The PDK used here is ASAP7 with modified .lib files: the timing, capacitance and power values were changed, while the .lef, .gds and wire RC files are unchanged. All results below are for the modified .lib, and differ from what the original PDK gives.

### src/rtl/modulation_ram_sched.sv
// Frame scheduler for the dual-port modulation-result RAM.
// Sequences one codeword: write (2 symbols/cycle), hold until the
// demodulator asks for it, then stream it back out 2 symbols/cycle.
module modulation_ram_sched #(
  parameter int CodeLen      = 256,
  parameter int CodeLen_bits = 8,
  parameter int DataWidth    = 15,
  parameter int RdLatency    = 2
) (
  input  logic                    clk,
  input  logic                    rst,
  input  logic                    flush,
  input  logic                    frame_start,
  input  logic                    wr_valid,
  output logic                    wr_ready,
  input  logic [DataWidth-1:0]    wr_data_a,
  input  logic [DataWidth-1:0]    wr_data_b,
  input  logic                    rd_req,
  output logic                    rd_ack,
  output logic [CodeLen_bits-1:0] ram_addra,
  output logic [CodeLen_bits-1:0] ram_addrb,
  output logic                    ram_ena,
  output logic                    ram_enb,
  output logic                    ram_wea,
  output logic                    ram_web,
  output logic [DataWidth-1:0]    ram_dina,
  output logic [DataWidth-1:0]    ram_dinb,
  input  logic [DataWidth-1:0]    ram_douta,
  input  logic [DataWidth-1:0]    ram_doutb,
  output logic                    rd_valid,
  output logic [DataWidth-1:0]    rd_data_a,
  output logic [DataWidth-1:0]    rd_data_b,
  output logic                    rd_last,
  output logic                    frame_done,
  output logic [2:0]              state_o,
  output logic                    err
);

  typedef enum logic [2:0] {
    IDLE  = 3'd0,
    WRITE = 3'd1,
    FULL  = 3'd2,
    READ  = 3'd3,
    DRAIN = 3'd4
  } state_t;

  // One extra bit so the pointer can hold CodeLen itself without wrapping.
  localparam int PW = CodeLen_bits + 1;
  localparam logic [PW-1:0] LastPair = PW'(CodeLen - 2);
  localparam logic [PW-1:0] EndPtr   = PW'(CodeLen);
  localparam logic [PW-1:0] PtrStep  = PW'(2);

  state_t                 state;
  logic [PW-1:0]          wptr;
  logic [PW-1:0]          rptr;
  logic [RdLatency-1:0]   vld_pipe;
  logic [RdLatency-1:0]   last_pipe;

  assign wr_ready  = (state == WRITE);
  assign rd_data_a = ram_douta;
  assign rd_data_b = ram_doutb;
  assign state_o   = state;

  // Frame FSM, RAM port control and read-valid pipeline.
  always_ff @(posedge clk or negedge rst) begin
    if (!rst) begin
      state      <= IDLE;
      wptr       <= '0;
      rptr       <= '0;
      ram_addra  <= '0;
      ram_addrb  <= '0;
      ram_ena    <= 1'b0;
      ram_enb    <= 1'b0;
      ram_wea    <= 1'b0;
      ram_web    <= 1'b0;
      ram_dina   <= '0;
      ram_dinb   <= '0;
      rd_ack     <= 1'b0;
      vld_pipe   <= '0;
      last_pipe  <= '0;
      rd_valid   <= 1'b0;
      rd_last    <= 1'b0;
      frame_done <= 1'b0;
      err        <= 1'b0;
    end else if (flush) begin
      state      <= IDLE;
      wptr       <= '0;
      rptr       <= '0;
      ram_ena    <= 1'b0;
      ram_enb    <= 1'b0;
      ram_wea    <= 1'b0;
      ram_web    <= 1'b0;
      rd_ack     <= 1'b0;
      vld_pipe   <= '0;
      last_pipe  <= '0;
      rd_valid   <= 1'b0;
      rd_last    <= 1'b0;
      frame_done <= 1'b0;
      err        <= 1'b0;
    end else begin
      // Strobes are single-cycle unless a state below re-asserts them.
      ram_ena <= 1'b0;
      ram_enb <= 1'b0;
      ram_wea <= 1'b0;
      ram_web <= 1'b0;
      rd_ack  <= 1'b0;

      // NOTE: non-blocking assignments here let every stage take its
      // neighbour's pre-edge value, giving a true shift register.
      for (int i = RdLatency - 1; i > 0; i--) begin
        vld_pipe[i]  <= vld_pipe[i-1];
        last_pipe[i] <= last_pipe[i-1];
      end
      vld_pipe[0]  <= 1'b0;
      last_pipe[0] <= 1'b0;

      rd_valid   <= vld_pipe[RdLatency-1];
      rd_last    <= last_pipe[RdLatency-1];
      frame_done <= last_pipe[RdLatency-1];

      if (frame_start && state != IDLE) err <= 1'b1;
      if (wr_valid && (state == FULL || state == READ || state == DRAIN)) err <= 1'b1;

      case (state)
        IDLE: begin
          if (frame_start) begin
            state <= WRITE;
            wptr  <= '0;
          end
        end
        WRITE: begin
          if (wr_valid) begin
            ram_ena   <= 1'b1;
            ram_enb   <= 1'b1;
            ram_wea   <= 1'b1;
            ram_web   <= 1'b1;
            ram_addra <= wptr[CodeLen_bits-1:0];
            ram_addrb <= {wptr[CodeLen_bits-1:1], 1'b1};
            ram_dina  <= wr_data_a;
            ram_dinb  <= wr_data_b;
            wptr      <= wptr + PtrStep;
            if (wptr == LastPair) state <= FULL;
          end
        end
        FULL: begin
          if (rd_req) begin
            state       <= READ;
            rd_ack      <= 1'b1;
            ram_ena     <= 1'b1;
            ram_enb     <= 1'b1;
            ram_addra   <= '0;
            ram_addrb   <= CodeLen_bits'(1);
            rptr        <= PtrStep;
            vld_pipe[0] <= 1'b1;
          end
        end
        READ: begin
          if (rptr == EndPtr) begin
            state <= DRAIN;
          end else begin
            ram_ena      <= 1'b1;
            ram_enb      <= 1'b1;
            ram_addra    <= rptr[CodeLen_bits-1:0];
            ram_addrb    <= {rptr[CodeLen_bits-1:1], 1'b1};
            rptr         <= rptr + PtrStep;
            vld_pipe[0]  <= 1'b1;
            last_pipe[0] <= (rptr == LastPair);
          end
        end
        DRAIN: begin
          if (rd_last) state <= IDLE;
        end
        default: state <= IDLE;
      endcase
    end
  end

endmodule

### config.mk
export PLATFORM = asap7
export DESIGN_NAME = modulation_ram_sched
export DESIGN_NICKNAME = d
export VERILOG_FILES = /design/src/rtl/modulation_ram_sched.sv
export SDC_FILE = /design/constraint.sdc
export NUM_CORES = 1
export LEC_CHECK = 0
export ABC_AREA = 0
export BUFFER_PORTS_ARGS = -buffer_cell BUFx2_ASAP7_75t_R
export CORE_MARGIN = 0.5
export CORE_UTILIZATION = 35
export CORNER = TC
export CTS_BUF_LIST = BUFx4_ASAP7_75t_R BUFx8_ASAP7_75t_R
export DETAILED_ROUTE_END_ITERATION = 10
export HOLD_SLACK_MARGIN = 2.0
export PLACE_DENSITY = 0.68
export SYNTH_ARGS = -nofsm -noshare
export SYNTH_HDL_FRONTEND = slang
export SYNTH_SLANG_ARGS = --single-unit
export TC_NLDM_LIB_FILES = /design/modified/asap7sc7p5t_AO_RVT_TT_nldm_211120.lib /design/modified/asap7sc7p5t_INVBUF_RVT_TT_nldm_220122.lib /design/modified/asap7sc7p5t_OA_RVT_TT_nldm_211120.lib /design/modified/asap7sc7p5t_SIMPLE_RVT_TT_nldm_211120.lib /design/modified/asap7sc7p5t_SEQ_RVT_TT_nldm_220123.lib
export TNS_END_PERCENT = 30
### constraint.sdc
# times in ps, capacitances in fF
create_clock -name clk -period 606 [get_ports clk]
set_input_delay 90.9 -clock clk [delete_from_list [all_inputs] [get_ports clk]]
set_output_delay 90.9 -clock clk [all_outputs]
set_load 0.5 [all_outputs]
### asap7_excerpts/config.mk
# Excerpt of asap7/config.mk
# A value set with ?= is a default, which the design's own settings replace.
export DONT_USE_CELLS          = *x1p*_ASAP7* *xp*_ASAP7*
export DONT_USE_CELLS          += SDF* ICG*
export IO_PLACER_H             ?= M4
export IO_PLACER_V             ?= M5
export PLACE_DENSITY ?= 0.60
export MIN_ROUTING_LAYER       ?= M2
export MIN_CLK_ROUTING_LAYER   ?= M4
export MAX_ROUTING_LAYER       ?= M7
### asap7_excerpts/tech.lef
# Excerpt of asap7/lef/asap7_tech_1x_201209.lef
LAYER M1
  TYPE ROUTING ;
  DIRECTION VERTICAL ;
  PITCH 0.036 ;
  WIDTH 0.018 ;
END M1
LAYER M2
  TYPE ROUTING ;
  DIRECTION HORIZONTAL ;
  WIDTH 0.018 ;
  PITCH 0.045 0.036 ;
END M2
LAYER M3
  TYPE ROUTING ;
  DIRECTION VERTICAL ;
  PITCH 0.036 ;
  WIDTH 0.018 ;
END M3
LAYER M4
  TYPE ROUTING ;
  DIRECTION HORIZONTAL ;
  PITCH 0.048 ;
  WIDTH 0.024 ;
END M4
LAYER M5
  TYPE ROUTING ;
  DIRECTION VERTICAL ;
  PITCH 0.048 ;
  WIDTH 0.024 ;
END M5
LAYER M6
  TYPE ROUTING ;
  DIRECTION HORIZONTAL ;
  PITCH 0.064 ;
  WIDTH 0.032 ;
END M6
LAYER M7
  TYPE ROUTING ;
  DIRECTION VERTICAL ;
  PITCH 0.064 ;
  WIDTH 0.032 ;
  TYPE ROUTING ;
  DIRECTION VERTICAL ;
END M7
# Excerpt of asap7/lef/asap7sc7p5t_28_R_1x_220121a.lef
SITE asap7sc7p5t
  CLASS CORE ;
  SIZE 0.054 BY 0.270 ;
END asap7sc7p5t
### asap7_excerpts/setRC.tcl
# Excerpt of asap7/setRC.tcl
# Resistance in kohm and capacitance in fF, per um of wire. Final timing uses extracted values instead.
set_layer_rc -layer M2 -resistance 4.62311E-02 -capacitance 1.84542E-01
set_layer_rc -layer M3 -resistance 3.63251E-02 -capacitance 1.53955E-01
set_layer_rc -layer M4 -resistance 2.03083E-02 -capacitance 1.89434E-01
set_layer_rc -layer M5 -resistance 1.93005E-02 -capacitance 1.71593E-01
set_layer_rc -layer M6 -resistance 1.18619E-02 -capacitance 1.76146E-01
set_layer_rc -layer M7 -resistance 1.25311E-02 -capacitance 1.47030E-01
set_wire_rc -signal -resistance 3.23151E-02 -capacitance 1.73323E-01
set_wire_rc -clock -resistance 5.13971E-02 -capacitance 1.44549E-01
### asap7_excerpts/modified/cells.lib
/* Modified .lib (not the original ASAP7 values) */
/* Excerpt of the modified library that the flow read. It holds, for a selection of cell families,
   the type with the most instances after synthesis of the first run. It also covers part of the
   worst setup path after layout of the first run. Some of that path's arcs have their delay table,
   with only the index points near the path's slews and loads. Of an arc's conditions, only those
   that set its delay on the path are kept. The other tables are samples, cut to their first index
   points. Units and nominal conditions, the same in each file, are given once. Everything else is
   left out. */
/* /design/modified/asap7sc7p5t_AO_RVT_TT_nldm_211120.lib (modified) */
library (asap7sc7p5t_AO_RVT_TT_nldm_211120) {
  delay_model : table_lookup;
  capacitive_load_unit (1,ff);
  leakage_power_unit : "1pW";
  time_unit : "1ps";
  voltage_unit : "1V";
  nom_voltage : 0.7;
  lu_table_template (delay_template_7x7_x1) {
    variable_1 : input_net_transition;
    variable_2 : total_output_net_capacitance;
  }
  cell (AO21x1_ASAP7_75t_R) {
    area : 0.08748;
    leakage_power () {
      value : 105.56;
    }
    pin (Y) {
      direction : output;
      function : "(A1 * A2) + (B)";
      timing () {
        related_pin : "A1";
        timing_sense : positive_unate;
        timing_type : combinational;
        cell_rise (delay_template_7x7_x1) {
          index_1 ("5, 10, 20");
          index_2 ("0.72, 1.44");
          values ( \
            "10.602, 12.6828", \
            "11.3064, 13.3863", \
            "12.6004, 14.6825" \
          );
        }
      }
    }
    pin (A1) {
      direction : input;
      capacitance : 0.461501;
    }
    pin (A2) {
      direction : input;
      capacitance : 0.473117;
    }
    pin (B) {
      direction : input;
      capacitance : 0.473712;
    }
  }
}
/* /design/modified/asap7sc7p5t_INVBUF_RVT_TT_nldm_220122.lib (modified) */
library (asap7sc7p5t_INVBUF_RVT_TT_nldm_211120) {
  lu_table_template (delay_template_7x7_x1) {
    variable_1 : input_net_transition;
    variable_2 : total_output_net_capacitance;
  }
  power_lut_template (power_template_7x7_x1) {
    variable_1 : input_transition_time;
    variable_2 : total_output_net_capacitance;
  }
  cell (BUFx2_ASAP7_75t_R) {
    area : 0.0729;
    leakage_power () {
      value : 57.2989;
    }
    pin (Y) {
      direction : output;
      function : "A";
      timing () {
        related_pin : "A";
        timing_sense : positive_unate;
        timing_type : combinational;
        cell_rise (delay_template_7x7_x1) {
          index_1 ("5, 10");
          index_2 ("5.76, 11.52, 23.04");
          values ( \
            "15.9249, 22.8707, 36.5837", \
            "17.0285, 23.933, 37.6309" \
          );
        }
      }
      internal_power () {
        related_pin : "A";
        rise_power (power_template_7x7_x1) {
          index_1 ("5, 10, 20");
          index_2 ("1.44, 2.88");
          values ( \
            "0.107752, 0.112904", \
            "0.105492, 0.110217", \
            "0.100788, 0.103804" \
          );
        }
      }
    }
    pin (A) {
      direction : input;
      capacitance : 0.496879;
    }
  }
  cell (INVx1_ASAP7_75t_R) {
    area : 0.04374;
    leakage_power () {
      value : 28.1373;
    }
    pin (Y) {
      direction : output;
      function : "!A";
      timing () {
        related_pin : "A";
        timing_sense : negative_unate;
        timing_type : combinational;
        cell_fall (delay_template_7x7_x1) {
          index_1 ("20, 40, 80");
          index_2 ("0.72, 1.44");
          values ( \
            "7.27639, 9.6295", \
            "9.55368, 12.8323", \
            "12.4974, 17.0769" \
          );
        }
      }
    }
    pin (A) {
      direction : input;
      capacitance : 0.477345;
    }
  }
}
/* /design/modified/asap7sc7p5t_OA_RVT_TT_nldm_211120.lib (modified) */
library (asap7sc7p5t_OA_RVT_TT_nldm_211120) {
  lu_table_template (delay_template_7x7_x1) {
    variable_1 : input_net_transition;
    variable_2 : total_output_net_capacitance;
  }
  cell (OA21x2_ASAP7_75t_R) {
    area : 0.10206;
    leakage_power () {
      value : 112.028;
    }
    pin (Y) {
      direction : output;
      function : "(A1 * B) + (A2 * B)";
      timing () {
        related_pin : "B";
        timing_sense : positive_unate;
        timing_type : combinational;
        when : "(A1 * !A2)";
        cell_fall (delay_template_7x7_x1) {
          index_1 ("40, 80, 160");
          index_2 ("5.76, 11.52");
          values ( \
            "33.8167, 42.6794", \
            "41.956, 50.9711", \
            "53.1511, 62.375" \
          );
        }
      }
    }
    pin (A1) {
      direction : input;
      capacitance : 0.471481;
    }
    pin (A2) {
      direction : input;
      capacitance : 0.497157;
    }
    pin (B) {
      direction : input;
      capacitance : 0.486756;
    }
  }
}
/* /design/modified/asap7sc7p5t_SIMPLE_RVT_TT_nldm_211120.lib (modified) */
library (asap7sc7p5t_SIMPLE_RVT_TT_nldm_211120) {
  lu_table_template (delay_template_7x7_x1) {
    variable_1 : input_net_transition;
    variable_2 : total_output_net_capacitance;
  }
  power_lut_template (power_template_7x7_x1) {
    variable_1 : input_transition_time;
    variable_2 : total_output_net_capacitance;
  }
  cell (AND3x1_ASAP7_75t_R) {
    area : 0.08748;
    leakage_power () {
      value : 42.3192;
    }
    pin (Y) {
      direction : output;
      function : "(A * B * C)";
      timing () {
        related_pin : "A";
        timing_sense : positive_unate;
        timing_type : combinational;
        cell_rise (delay_template_7x7_x1) {
          index_1 ("5, 10, 20");
          index_2 ("0.72, 1.44, 2.88");
          values ( \
            "13.58, 15.9251, 19.9356", \
            "14.3834, 16.7578, 20.7223", \
            "16.1604, 18.4665, 22.47" \
          );
        }
      }
      internal_power () {
        related_pin : "C";
        rise_power (power_template_7x7_x1) {
          index_1 ("5, 10");
          index_2 ("0.72, 1.44, 2.88");
          values ( \
            "0.0730738, 0.0762614, 0.0796875", \
            "0.0706709, 0.0737124, 0.077159" \
          );
        }
      }
    }
    pin (A) {
      direction : input;
      capacitance : 0.513087;
    }
    pin (B) {
      direction : input;
      capacitance : 0.481123;
    }
    pin (C) {
      direction : input;
      capacitance : 0.480492;
    }
  }
  cell (NAND2x1_ASAP7_75t_R) {
    area : 0.08748;
    leakage_power () {
      value : 51.0919;
    }
    pin (Y) {
      direction : output;
      function : "(!A) + (!B)";
    }
    pin (A) {
      direction : input;
      capacitance : 1.01989;
    }
    pin (B) {
      direction : input;
      capacitance : 1.02004;
    }
  }
  cell (NAND2x2_ASAP7_75t_R) {
    area : 0.1458;
    pin (Y) {
      direction : output;
      function : "(!A) + (!B)";
      timing () {
        related_pin : "B";
        timing_sense : negative_unate;
        timing_type : combinational;
        cell_rise (delay_template_7x7_x1) {
          index_1 ("20, 40");
          index_2 ("2.88, 5.76, 11.52");
          values ( \
            "16.0733, 21.6613, 32.6307", \
            "21.5141, 28.578, 39.9112" \
          );
        }
      }
    }
    pin (A) {
      direction : input;
      capacitance : 1.97971;
    }
    pin (B) {
      direction : input;
      capacitance : 2.10071;
    }
  }
  cell (NOR2x1_ASAP7_75t_R) {
    area : 0.08748;
    leakage_power () {
      value : 50.8789;
    }
    pin (Y) {
      direction : output;
      function : "(!A * !B)";
      timing () {
        related_pin : "A";
        timing_sense : negative_unate;
        timing_type : combinational;
        cell_rise (delay_template_7x7_x1) {
          index_1 ("5, 10, 20");
          index_2 ("0.72, 1.44");
          values ( \
            "7.02708, 9.15136", \
            "8.16553, 10.3066", \
            "9.97305, 12.3555" \
          );
        }
      }
    }
    pin (A) {
      direction : input;
      capacitance : 0.961306;
    }
    pin (B) {
      direction : input;
      capacitance : 0.976493;
    }
  }
  cell (OR3x1_ASAP7_75t_R) {
    area : 0.08748;
    leakage_power () {
      value : 50.3811;
    }
    pin (Y) {
      direction : output;
      function : "(A) + (B) + (C)";
    }
    pin (A) {
      direction : input;
      capacitance : 0.514613;
    }
    pin (B) {
      direction : input;
      capacitance : 0.481164;
    }
    pin (C) {
      direction : input;
      capacitance : 0.481413;
    }
  }
  cell (OR5x1_ASAP7_75t_R) {
    area : 0.11664;
    pin (Y) {
      direction : output;
      function : "(A) + (B) + (C) + (D) + (E)";
      timing () {
        related_pin : "E";
        timing_sense : positive_unate;
        timing_type : combinational;
        cell_fall (delay_template_7x7_x1) {
          index_1 ("5, 10, 20, 40");
          index_2 ("11.52, 23.04, 46.08");
          values ( \
            "67.2111, 95.8448, 151.988", \
            "68.0328, 96.6637, 152.81", \
            "69.4586, 98.0902, 154.223", \
            "71.877, 100.52, 156.659" \
          );
        }
      }
    }
    pin (A) {
      direction : input;
      capacitance : 0.449495;
    }
    pin (B) {
      direction : input;
      capacitance : 0.40861;
    }
    pin (C) {
      direction : input;
      capacitance : 0.407165;
    }
    pin (D) {
      direction : input;
      capacitance : 0.407713;
    }
    pin (E) {
      direction : input;
      capacitance : 0.440171;
    }
  }
  cell (TIEHIx1_ASAP7_75t_R) {
    area : 0.04374;
    leakage_power () {
      value : 0.727771;
    }
    pin (H) {
      direction : output;
      function : "1";
    }
  }
}
/* /design/modified/asap7sc7p5t_SEQ_RVT_TT_nldm_220123.lib (modified) */
library (asap7sc7p5t_SEQ_RVT_TT_nldm_220123) {
  lu_table_template (delay_template_7x7) {
    variable_1 : input_net_transition;
    variable_2 : total_output_net_capacitance;
  }
  power_lut_template (passive_power_template_7x1) {
    variable_1 : input_transition_time;
  }
  cell (DFFASRHQNx1_ASAP7_75t_R) {
    area : 0.37908;
    leakage_power () {
      value : 178.904;
    }
    pin (QN) {
      direction : output;
      function : "IQN";
      timing () {
        related_pin : "CLK";
        timing_sense : non_unate;
        timing_type : rising_edge;
        cell_rise (delay_template_7x7) {
          index_1 ("5, 10, 20");
          index_2 ("0.72, 1.44, 2.88");
          values ( \
            "39.4902, 43.4839, 50.0512", \
            "40.8182, 44.8106, 51.3824", \
            "43.4019, 47.4076, 53.9723" \
          );
        }
      }
    }
    pin (CLK) {
      direction : input;
      capacitance : 0.462899;
      internal_power () {
        when : "(!D * !RESETN * !SETN * !QN)";
        rise_power (passive_power_template_7x1) {
          index_1 ("5, 10, 20");
          values ( \
            "0.208271, 0.206004, 0.202198" \
          );
        }
      }
    }
    pin (D) {
      direction : input;
      capacitance : 0.561679;
    }
    pin (RESETN) {
      direction : input;
      capacitance : 0.73979;
    }
    pin (SETN) {
      direction : input;
      capacitance : 1.07945;
    }
    ff (IQN,IQNN) {
      clear : "!SETN";
      clocked_on : "CLK";
      next_state : "!D";
      preset : "!RESETN";
    }
  }
}
# results with the modified .lib
The excerpt's cells in the synthesized netlist of the first run:

Cells by type
* DFFASRHQNx1: count 68, area of all instances 25.777 um^2
* BUFx2: count 58, area of all instances 4.228 um^2
* INVx1: count 53, area of all instances 2.318 um^2
* AND3x1: count 43, area of all instances 3.762 um^2
* AO21x1: count 41, area of all instances 3.587 um^2
* OA21x2: count 14, area of all instances 1.429 um^2
* OR3x1: count 11, area of all instances 0.962 um^2
* NOR2x1: count 9, area of all instances 0.787 um^2
* NAND2x1: count 4, area of all instances 0.350 um^2
* OR5x1: count 3, area of all instances 0.350 um^2
* NAND2x2: count 2, area of all instances 0.292 um^2
* TIEHIx1: count 1, area of all instances 0.044 um^2
* types not in the excerpt (21): count 71, area of all instances 8.456 um^2
* total: count 378, area of all instances 52.342 um^2

Slew, load and delay along the final worst setup path of the first run:

With extracted wires. A load is pins plus wire; the timer also models wire resistance, so a delay can differ from the table's value at that load.

* kind: input to register
* arrival at the input port: 90.9 ps

Arcs
* BUFx2: pins A to Y, transitions rise to rise, wire delay to the input 0.0 ps, slew at the input 0.1 ps, load 21.99 fF, arc delay 32.5 ps
* INVx1: pins A to Y, transitions rise to fall, wire delay to the input 2.6 ps, slew at the input 65.0 ps, load 0.52 fF, arc delay 10.3 ps
* OR5x1: pins E to Y, transitions fall to fall, wire delay to the input 0.0 ps, slew at the input 11.7 ps, load 27.01 fF, arc delay 101.9 ps
* OA21x2: pins B to Y, transitions fall to fall, wire delay to the input 6.8 ps, slew at the input 156.7 ps, load 7.35 fF, arc delay 54.4 ps
* NAND2x2: pins B to Y, transitions fall to rise, wire delay to the input 1.6 ps, slew at the input 31.6 ps, load 8.67 fF, arc delay 31.0 ps
* OR2x2: pins B to Y, transitions rise to rise, wire delay to the input 0.4 ps, slew at the input 48.1 ps, load 0.67 fF, arc delay 21.1 ps

* data arrival time: 353.6 ps
* data required time: 626.8 ps
* slack: 273.2 ps

# results with the modified .lib
==> insert_results.sql, run 1 <==
INSERT INTO impl_metrics (metric_group, metric, value, unit) VALUES
('status', 'outcome', 'completed', ''),
('critical_path', 'critPathLaunchType', 'primary input', ''),
('global_route', 'grt_max_degree', '69', ''),
('drt', 'drt-m2-wl', '372', 'um'),
('yosys', 'synth_top_cell_area_share', '49.2', '%'),
('cts', 'clkLatencyLatePin', '35', 'ps'),
('timing', 'fin_tns_setup', '0', 'ps'),
('critical_path', 'cell_by_cell_listing_of_the_critical_path', 'BUFx2 > INVx1 > OR5x1 > OA21x2 > NAND2x2 > OR2x2', ''),
('finish', 'drive_gt1_share', '31.1', '%'),
('critical_path', 'timing.critical_path.required', '627', 'ps'),
('drt', 'drt-wirelength-per-cell', '1.75', 'um'),
('yosys', 'netlist_instances', '378', ''),
('cts', 'clockBufferDepth', '2', ''),
('drt', 'wl_m3', '461', 'um'),
('timing', 'finalSetupViolations', '0', ''),
('timing', 'hold_viol_final', '0', ''),
('timing', 'period_minus_slack', '333', 'ps'),
('finish', 'area_growth', '16.6', '%'),
('cts', 'post_cts_setup_buffer_count', '0', ''),
('yosys', 'synth_comb_area_leader', 'compound AO/OA/AOI/OAI gates', ''),
('critical_path', 'timing.critical_path.fanout_max', '40', ''),
('global_route', 'wire_length_of_the_first_global_routing_pass', '1630', 'um'),
('yosys', 'synth.avg_cell_area', '0.138', 'um^2'),
('drt', 'm4RoutedLength', '131', 'um'),
('yosys', 'yosys_register_bits', '68', ''),
('run', 'max_cap_viols', '0', ''),
('cts', 'cts_resized', '0', ''),
('drt', 'postRouteWirelength', '1010', 'um'),
('yosys', 'yosysUniqueCellTypes', '33', ''),
('yosys', 'yosys.area_share.simple', '16.6', '%'),
('placed_design', 'routabilityCongestion', '0.553', ''),
('drt', 'ant_nets', '0', ''),
('min_path', 'holdCritPathClass', 'reg2reg', ''),
('die', 'core_area', '148', 'um^2'),
('die', 'chipWidth', '13.2', 'um'),
('power', 'report.power.total', '345', 'uW'),
('die', 'placementRows', '45', ''),
('critical_path', 'critical_path_buf_inv_count', '2', ''),
('power', 'p_leak', '23.1', 'nW'),
('drt', 'vias_per_cell', '6.43', ''),
('cts', 'cts.hold.buffers_added', '0', ''),
('die', 'io-pin-count', '155', ''),
('placed_design', 'buffer_ports.inserted', '94', ''),
('drt', 'drt_first_iter_violations', '106', ''),
('critical_path', 'timing.critical_path.arrival', '354', 'ps'),
('placed_design', 'place.detailed.instances', '565', ''),
('die', 'initial_cell_density_of_the_core', '35.5', '%'),
('cts', 'clk_root_buffer_cell', 'BUFx4', ''),
('die', 'die-area', '175', 'um^2'),
('cts', 'cts-buffers-inserted', '9', ''),
('yosys', 'synth_area_leaders', 'DFFASRHQNx1 (49%), BUFx2 (8.1%), AND3x1 (7.2%), AO21x1 (6.9%), INVx1 (4.4%)', ''),
('yosys', 'synth_top_area_cell', 'DFFASRHQNx1', ''),
('power', 'areal_power_density_over_the_cells', '5660', 'nW/um^2'),
('power', 'peakVddDrop', '1.06', 'mV'),
('die', 'die_boundary_height', '13.2', 'um'),
('yosys', 'parity_gate_share_of_the_synthesized_area_counting_xor_and_xnor_cells', '0', '%'),
('cts', 'cts_tree', 'built', ''),
('yosys', 'synth_adder_area_share', '0', '%'),
('timing', 'fmax', '3.00', 'GHz'),
('timing', 'finalCritPeriodShare', '54.9', '%'),
('global_route', 'via_count_of_the_first_global_routing_pass', '3420', ''),
('drt', 'firstDrtPassIters', '4', ''),
('yosys', 'synth.yosys.seq_area_share', '49.2', '%'),
('global_route', 'grt_overflow', '0', ''),
('timing', 'max-slew-margin-rel', '39.0', '%'),
('timing', 'tightest_slew', '195', 'ps'),
('yosys', 'synth-async-reset-ratio', '100', '%'),
('critical_path', 'critical_path_class', 'in2reg', ''),
('timing', 'grt_setup_unrepaired', 'false', ''),
('finish', 'layout.cells.non_filler', '579', ''),
('yosys', 'synth_flop_cell', 'DFFASRHQNx1', '');
==> per-stage QoR <==
stage | setup slack [ps] | hold slack (ps) | cell area (um^2)
3_5_place_dp | 238 | 37.1 | 59.8
5_1_grt | 257 | 38.5 | 61.0
4_1_cts | 274 | 36.9 | 61.0
2_1_floorplan | 381 | 36.5 | 55.3
6_report | 273 | 36.8 | 61.0
3_3_place_gp | 241 | 36.8 | 59.8
==> path summary, 6_finish.rpt <==
path	startpoint	to	slack, ps	cells past startpoint
max	wr_valid	ram_addrb[0]$_DFFE_PN0P_	273	6
min	last_pipe[1]$_DFF_PN0_	frame_done$_DFF_PN0_	37	1
max reg2reg	state_o[1]$_DFFE_PN0P_	ram_addrb[0]$_DFFE_PN0P_	286	5
min reg2reg	last_pipe[1]$_DFF_PN0_	frame_done$_DFF_PN0_	37	1
max in group asynchronous	rst	ram_dinb[13]$_DFFE_PN0P_	475	1
min in group asynchronous	rst	rptr[8]$_DFFE_PN0P_	83	1
==> worst register-to-register path, stage by stage (launching register included) <==
cell and delay, ps:
DFFASRHQNx1 79, INVx8 12, OR5x1 101, OA21x2 61
NAND2x2 33, OR2x2 22
==> power breakdown <==
group          switching (mW)  leakage, nW  internal, mW  total (mW)
logic                  0.0766         15.8        0.0598       0.136
clock network          0.0426        0.620        0.0188      0.0614
registers              0.0184         6.74         0.129       0.147
total                   0.138         23.1         0.208       0.345
==> cell type report <==
type / instances / area [um^2]
flip-flops and latches: 68 / 25.8
multi-input cells: 188 / 18.9
clock inverters: 5 / 0.321
fillers: 720 / 86.6
tie cells: 68 / 2.97
inverters: 57 / 2.67
well taps: 90 / 2.62
clock buffers: 9 / 0.919
repair buffers: 94 / 6.85
==> cells by family (layout without fill, tap and decap cells) <==
kind of cell,count (synthesis),after routing
DFF,68,68
buffers and inverters,121,165
other,1,68
AOI/OAI and AO/OA,94,94
and+or+nand+nor,94,94
==> metal layers <==
metal	GRT usage (%)	up-vias
M1	-	1354
M2	16.2	1988
M3	13.1	272
M4	3.07	89
M5	2.92	18
M6	0.303	2
M7	0	-
==> cells in the mapped netlist (4+ instances only) <==
library cell / instances
OAI21x1: 12
OR3x1: 11
AND3x1: 43
DFFASRHQNx1: 68
OR4x1: 4
OA21x2: 14
AOI21x1: 9
AND2x2: 4
AO21x1: 41
INVx1: 53
OA211x2: 5
NAND2x1: 4
OR2x2: 9
BUFx2: 58
NOR2x1: 9
OA22x2: 6
==> cells in the final DEF, fill, tap and decap left out, drive strengths merged, types with 2 or more instances in the layout <==
cell type,count
OA21,14
OR4,4
BUF,103
AO21,41
AOI21,9
TIEHI,68
INV,62
OR3,11
OA31,2
OA22,6
OA211,5
NAND2,6
DFFASRHQN,68
AND4,2
AND2,4
AND3,43
AOI211,2
NOR2,9
OAI21,12
OR5,3
OR2,9
NOR3,2
==> sequential cells by signal, summed over array words and instances (netlist names) <==
name	count
ram_dinb	15
rd_ack	1
ram_web	1
err	1
last_pipe	2
ram_addrb	1
vld_pipe	2
ram_addra	8
ram_enb	1
frame_done	1
ram_dina	15
wptr	8
rd_valid	1
rptr	8
state_o	3
(Power assumes the default switching activity.)
==> run 2: changes to the inputs <==
--- a/config.mk
+++ b/config.mk
@@ -13,7 +13,7 @@
 export CTS_BUF_LIST = BUFx4_ASAP7_75t_R BUFx8_ASAP7_75t_R
 export DETAILED_ROUTE_END_ITERATION = 10
 export HOLD_SLACK_MARGIN = 2.0
-export PLACE_DENSITY = 0.68
+export PLACE_DENSITY = 0.7
 export SYNTH_ARGS = -nofsm -noshare
 export SYNTH_HDL_FRONTEND = slang
 export SYNTH_SLANG_ARGS = --single-unit
==> constraint.sdc (replaced) <==
# times in ps, capacitances in fF
create_clock -name clk -period 300 [get_ports clk]
set_input_delay 45 -clock clk [delete_from_list [all_inputs] [get_ports clk]]
set_output_delay 45 -clock clk [all_outputs]
set_load 0.5 [all_outputs]
# results with the modified .lib
==> insert_results.sql, run 2 (same netlist as run 1, synthesis figures left out) <==
INSERT INTO impl_metrics (metric_group, metric, value, unit) VALUES
('timing', 'hold-worst-slack', '16.3', 'ps'),
('finish', 'layout.area.seq', '25.8', 'um^2'),
('global_route', 'grt_max_degree', '40', ''),
('finish', 'reg.largest.list', 'ram_dina (15), ram_dinb (15)', ''),
('global_route', 'wire_length_of_the_first_global_routing_pass', '1620', 'um'),
('timing', 'hold_viol_final', '0', ''),
('drt', 'drt-m2-wl', '394', 'um'),
('placed_design', 'routabilityCongestion', '0.550', ''),
('drt', 'firstDrtPassIters', '3', ''),
('critical_path', 'critical_path.reg2reg.startpoint', 'state_o[2]$_DFFE_PN0P_', ''),
('status', 'outcome', 'completed', ''),
('die', 'core_area', '148', 'um^2'),
('cts', 'cts_resized', '0', ''),
('cts', 'cts-buffers-inserted', '9', ''),
('die', 'die-area', '175', 'um^2'),
('placed_design', 'final_hpwl_dp', '737', 'um'),
('timing', 'max-slew-margin-rel', '69.0', '%'),
('critical_path', 'critical_path_class', 'reg2reg', ''),
('critical_path', 'crit_path_end_kind', 'flop', ''),
('timing', 'finalClockSkew', '2.62', 'ps'),
('die', 'io-pin-count', '155', ''),
('timing', 'fin_tns_setup', '0', 'ps'),
('timing', 'tightest_slew', '99.1', 'ps'),
('timing', 'finalCritPeriodShare', '80.1', '%'),
('run', 'max_cap_viols', '0', ''),
('critical_path', 'timing.critical_path.required', '321', 'ps'),
('timing', 'finalMaxSlewViolations', '0', ''),
('critical_path', 'critPathLaunchType', 'flop', ''),
('drt', 'm4RoutedLength', '118', 'um'),
('finish', 'layout.cells.most_common', 'BUFx2', ''),
('finish', 'antenna_cells_inserted', '0', ''),
('timing', 'fmax', '4.16', 'GHz'),
('cts', 'cts_htree_levels', '3', ''),
('finish', 'drive_gt1_share', '32.2', '%'),
('drt', 'route.detailed.drc', '0', ''),
('timing', 'grt_setup_unrepaired', 'false', ''),
('power', 'peakVddDrop', '2.42', 'mV'),
('critical_path', 'rrSetupSlack', '60', 'ps'),
('die', 'placementRows', '45', ''),
('finish', 'multi_input_area', '18.9', 'um^2'),
('power', 'areal_power_density_over_the_cells', '11500', 'nW/um^2'),
('cts', 'cts_tree', 'built', ''),
('global_route', 'grt_use_total', '7.23', '%'),
('placed_design', 'place.detailed.instances', '568', ''),
('critical_path', 'timing.critical_path.arrival', '261', 'ps'),
('min_path', 'holdCritPathClass', 'in2async', ''),
('finish', 'nets', '555', ''),
('critical_path', 'timing.critical_path.fanout_max', '12', ''),
('placed_design', 'placed_area', '60.1', 'um^2'),
('power', 'p_leak', '23.5', 'nW'),
('global_route', 'grt_overflow', '0', ''),
('cts', 'clk_root_buffer_cell', 'BUFx4', ''),
('critical_path', 'regToRegEndpoint', 'ram_addrb[0]$_DFFE_PN0P_', ''),
('placed_design', 'buffer_ports.inserted', '94', ''),
('drt', 'postRouteWirelength', '1020', 'um'),
('cts', 'cts.hold.buffers_added', '0', ''),
('die', 'die_boundary_height', '13.2', 'um'),
('finish', 'layout.filler_cells', '728', ''),
('cts', 'post_cts_setup_buffer_count', '0', ''),
('cts', 'clkLatencyLatePin', '36', 'ps'),
('critical_path', 'reg2reg_depth', '5', ''),
('finish', 'area_growth', '17.5', '%'),
('global_route', 'via_count_of_the_first_global_routing_pass', '3373', ''),
('finish', 'layout.cells.non_filler', '584', ''),
('cts', 'clockBufferDepth', '2', ''),
('finish', 'layout_cell_area_excl_fill', '61.5', 'um^2'),
('drt', 'vias_per_cell', '6.30', ''),
('cts', 'clkSinkCount', '68', ''),
('timing', 'period_minus_slack', '240', 'ps'),
('die', 'chipWidth', '13.2', 'um'),
('finish', 'layout.cells.most_common_list', 'BUFx2 (94), DFFASRHQNx1 (68), TIEHIx1 (68)', ''),
('drt', 'drt-wirelength-per-cell', '1.74', 'um'),
('drt', 'wl_m3', '455', 'um'),
('cts', 'worst_setup_hold_path_clk_slew', '13', 'ps'),
('timing', 'finalSetupViolations', '0', ''),
('drt', 'via_count', '3680', ''),
('drt', 'drt_first_iter_violations', '134', ''),
('die', 'initial_cell_density_of_the_core', '35.5', '%'),
('drt', 'ant_nets', '0', '');
==> run 2: worst max-delay path by stage <==
stage,cells after the start,end,from
floorplan,5,state_o[1]$_DFFE_PN0P_,wptr[3]$_DFFE_PN0P_
global placement,5,ram_addrb[0]$_DFFE_PN0P_,state_o[2]$_DFFE_PN0P_
detailed placement,5,ram_addrb[0]$_DFFE_PN0P_,state_o[2]$_DFFE_PN0P_
CTS,5,ram_addrb[0]$_DFFE_PN0P_,state_o[2]$_DFFE_PN0P_
global route,5,ram_addrb[0]$_DFFE_PN0P_,state_o[2]$_DFFE_PN0P_
finish,5,ram_addrb[0]$_DFFE_PN0P_,state_o[2]$_DFFE_PN0P_
==> run 2: worst max-delay path, stage by stage (launching register included) <==
cell	delay, ps
DFFASRHQNx1	71
INVx4	12
OR3x1	39
OR3x1	44
NAND2x2	35
OR2x2	21
==> run 2: metrics by stage <==
step	power (mW)	worst slack (ps)	utilization, %
after floorplan	0.489	98.7	-
after global placement	0.574	71.4	40.7
after detailed placement	0.578	65.9	40.7
after CTS	0.714	61.7	41.7
after global routing	0.745	51.5	41.7
final	0.706	59.8	41.7
==> run 2: power breakdown <==
| group | total (mW) | internal [mW] | switching (mW) |
|---|---|---|---|
| sequential | 0.297 | 0.261 | 0.0369 |
| clock | 0.132 | 0.0401 | 0.0920 |
| combinational | 0.276 | 0.121 | 0.155 |
| total | 0.706 | 0.422 | 0.284 |
==> run 2: layer usage <==
layer | global-route usage [%] | vias to the layer above
M1 | - | 1362
M2 | 17.0 | 1975
M3 | 12.5 | 238
M4 | 3.16 | 95
M5 | 3.22 | 10
M6 | 0.114 | 0
M7 | 0 | -
==> run 2: area by class of cell <==
cell class | instances | share of cell area [%]
Timing Repair Buffer | 97 | 11.7
Multi-Input combinational cell | 188 | 30.7
Tie cell | 68 | 4.83
Sequential cell | 68 | 41.9
Clock inverter | 7 | 0.806
Tap cell | 90 | 4.27
Inverter | 57 | 4.34
Clock buffer | 9 | 1.49
==> run 3: changes to the inputs <==
==> constraint.sdc (replaced) <==
# times in ps, capacitances in fF
create_clock -name clk -period 210 [get_ports clk]
set_input_delay 31.5 -clock clk [delete_from_list [all_inputs] [get_ports clk]]
set_output_delay 31.5 -clock clk [all_outputs]
set_load 0.5 [all_outputs]
# results with the modified .lib
==> insert_results.sql, run 3 (same netlist as run 1, synthesis figures left out) <==
INSERT INTO impl_metrics (metric_group, metric, value, unit) VALUES
('timing', 'finalSetupViolations', '0', ''),
('die', 'initial_cell_density_of_the_core', '35.5', '%'),
('drt', 'wl_m3', '490', 'um'),
('drt', 'm4RoutedLength', '108', 'um'),
('die', 'die-area', '175', 'um^2'),
('critical_path', 'timing.critical_path.required', '233', 'ps'),
('die', 'placementRows', '45', ''),
('drt', 'firstDrtPassIters', '4', ''),
('critical_path', 'reg2reg_depth', '5', ''),
('finish', 'reg.largest.list', 'ram_dina (15), ram_dinb (15)', ''),
('global_route', 'wire_length_of_the_first_global_routing_pass', '1700', 'um'),
('power', 'seq_power_share', '40.3', '%'),
('timing', 'fmax', '5.03', 'GHz'),
('critical_path', 'timing.critical_path.fanout_max', '12', ''),
('drt', 'postRouteWirelength', '1050', 'um'),
('finish', 'layout.cells.most_common_list', 'BUFx2 (95), DFFASRHQNx1 (68), TIEHIx1 (68)', ''),
('min_path', 'holdCritPathClass', 'in2async', ''),
('global_route', 'via_count_of_the_first_global_routing_pass', '3632', ''),
('timing', 'grt_setup_unrepaired', 'false', ''),
('status', 'outcome', 'completed', ''),
('drt', 'vias_per_cell', '6.30', ''),
('power', 'power.switching_fraction', '39.6', '%'),
('power', 'p_clk_share', '17.6', '%'),
('timing', 'fin_tns_setup', '0', 'ps'),
('global_route', 'grt_use_total', '7.53', '%'),
('drt', 'drt-wirelength-per-cell', '1.73', 'um'),
('timing', 'max-slew-margin-rel', '77.1', '%'),
('power', 'peakVddDrop', '3.60', 'mV'),
('cts', 'cts_htree_levels', '3', ''),
('placed_design', 'final_hpwl_dp', '778', 'um'),
('finish', 'area_growth', '21.4', '%'),
('finish', 'nets', '578', ''),
('cts', 'cts-buffers-inserted', '9', ''),
('cts', 'clk_root_buffer_cell', 'BUFx4', ''),
('critical_path', 'crit_path_end_kind', 'flop', ''),
('power', 'power.net_switching', '401', 'uW'),
('finish', 'drive_gt1_share', '34.8', '%'),
('power', 'p_leak', '25.2', 'nW'),
('cts', 'post_cts_setup_buffer_count', '0', ''),
('drt', 'via_count', '3826', ''),
('cts', 'cts_tree', 'built', ''),
('die', 'chipWidth', '13.2', 'um'),
('timing', 'hold_viol_final', '0', ''),
('finish', 'antenna_cells_inserted', '0', ''),
('finish', 'finalCoreUtilization', '43.0', '%'),
('power', 'pwr-share-comb', '42.1', '%'),
('critical_path', 'critPathLaunchType', 'flop', ''),
('timing', 'hold-worst-slack', '5.06', 'ps'),
('run', 'max_cap_viols', '0', ''),
('drt', 'ant_nets', '0', ''),
('power', 'areal_power_density_over_the_cells', '16000', 'nW/um^2'),
('placed_design', 'routabilityCongestion', '0.542', ''),
('die', 'core_area', '148', 'um^2'),
('power', 'cellInternalPower', '612', 'uW'),
('timing', 'finalCritPeriodShare', '94.7', '%'),
('drt', 'route.detailed.drc', '0', ''),
('drt', 'drt-m2-wl', '402', 'um'),
('timing', 'finalMaxSlewViolations', '0', ''),
('cts', 'worst_setup_hold_path_clk_slew', '14', 'ps'),
('critical_path', 'critical_path_class', 'reg2reg', ''),
('die', 'io-pin-count', '155', ''),
('finish', 'layout.cells.most_common', 'BUFx2', ''),
('cts', 'clkLatencyLatePin', '36', 'ps'),
('die', 'die_boundary_height', '13.2', 'um'),
('cts', 'clockBufferDepth', '2', ''),
('timing', 'period_minus_slack', '199', 'ps'),
('global_route', 'grt_max_degree', '52', ''),
('cts', 'clkSinkCount', '68', ''),
('drt', 'drt_first_iter_violations', '89', ''),
('critical_path', 'timing.critical_path.arrival', '222', 'ps'),
('timing', 'tightest_slew', '73.4', 'ps'),
('timing', 'finalClockSkew', '2.89', 'ps'),
('global_route', 'grt_overflow', '0', ''),
('placed_design', 'buffer_ports.inserted', '94', '');
-- run 3: cell type report --
type / count / area (um^2)
fill: 736 / 84.1
clock buffer: 9 / 0.919
timing repair buffer: 120 / 9.29
inverter: 57 / 2.67
clock inverter: 7 / 0.379
multi-input combinational: 188 / 18.9
sequential: 68 / 25.8
tap: 90 / 2.62
tie: 68 / 2.97
-- run 3: repair_timing --
action,4_1_cts,5_1_grt
hold buffers,1,0
gates resized for setup,0,0
hold endpoints to repair,8,0
-- run 3: through the flow --
| stage | area (um^2) | setup slack (ps) | total power, mW | instances |
|---|---|---|---|---|
| 3_5_place_dp | 62.2 | 12.4 | 0.840 | 590 |
| 6_report | 63.5 | 11.1 | 1.01 | 607 |
| 2_1_floorplan | 55.3 | 8.67 | 0.699 | 445 |
| 3_3_place_gp | 62.2 | 16.1 | 0.834 | 590 |
| 5_1_grt | 63.5 | 4.41 | 1.07 | 607 |
| 4_1_cts | 63.5 | 11.9 | 1.02 | 607 |
-- run 3: final timing paths --
check / endpoint / slack [ps] / startpoint
hold reg to reg: frame_done$_DFF_PN0_ / 37 / last_pipe[1]$_DFF_PN0_
max in group asynchronous: ram_addra[1]$_DFFE_PN0P_ / 143 / rst
setup reg to reg: rptr[5]$_DFFE_PN0P_ / 11 / state_o[0]$_DFFE_PN0P_
setup / recovery: rptr[5]$_DFFE_PN0P_ / 11 / state_o[0]$_DFFE_PN0P_
hold / removal: state_o[0]$_DFFE_PN0P_ / 5 / rst
min in group clk: ram_dina[7]$_DFFE_PN0P_ / 13 / wr_data_a[7]
-- run 3: worst max-delay path, cell delays in order (launching register included) --
cell and delay [ps]:
DFFASRHQNx1 53, BUFx3 18, OR3x1 33, OA21x2 40, OAI21x1 15, OA211x2 25
-- run 3: power groups by stage --
| stage | registers (mW) | logic (mW) | clock network, mW |
|---|---|---|---|
| 5_1_grt | 0.414 | 0.459 | 0.197 |
| 2_1_floorplan | 0.413 | 0.286 | 0 |
| 6_report | 0.409 | 0.427 | 0.178 |
| 3_3_place_gp | 0.413 | 0.421 | 0 |
| 4_1_cts | 0.410 | 0.430 | 0.184 |
| 3_5_place_dp | 0.414 | 0.426 | 0 |
-- run 3: routing by layer --
metal / share of wire, % / track usage, %
M2: 38 / 17.1
M3: 47 / 14.3
M4: 10 / 2.75
M5: 4.3 / 3.04
M6: 0 / 0.114
M7: 0 / 0
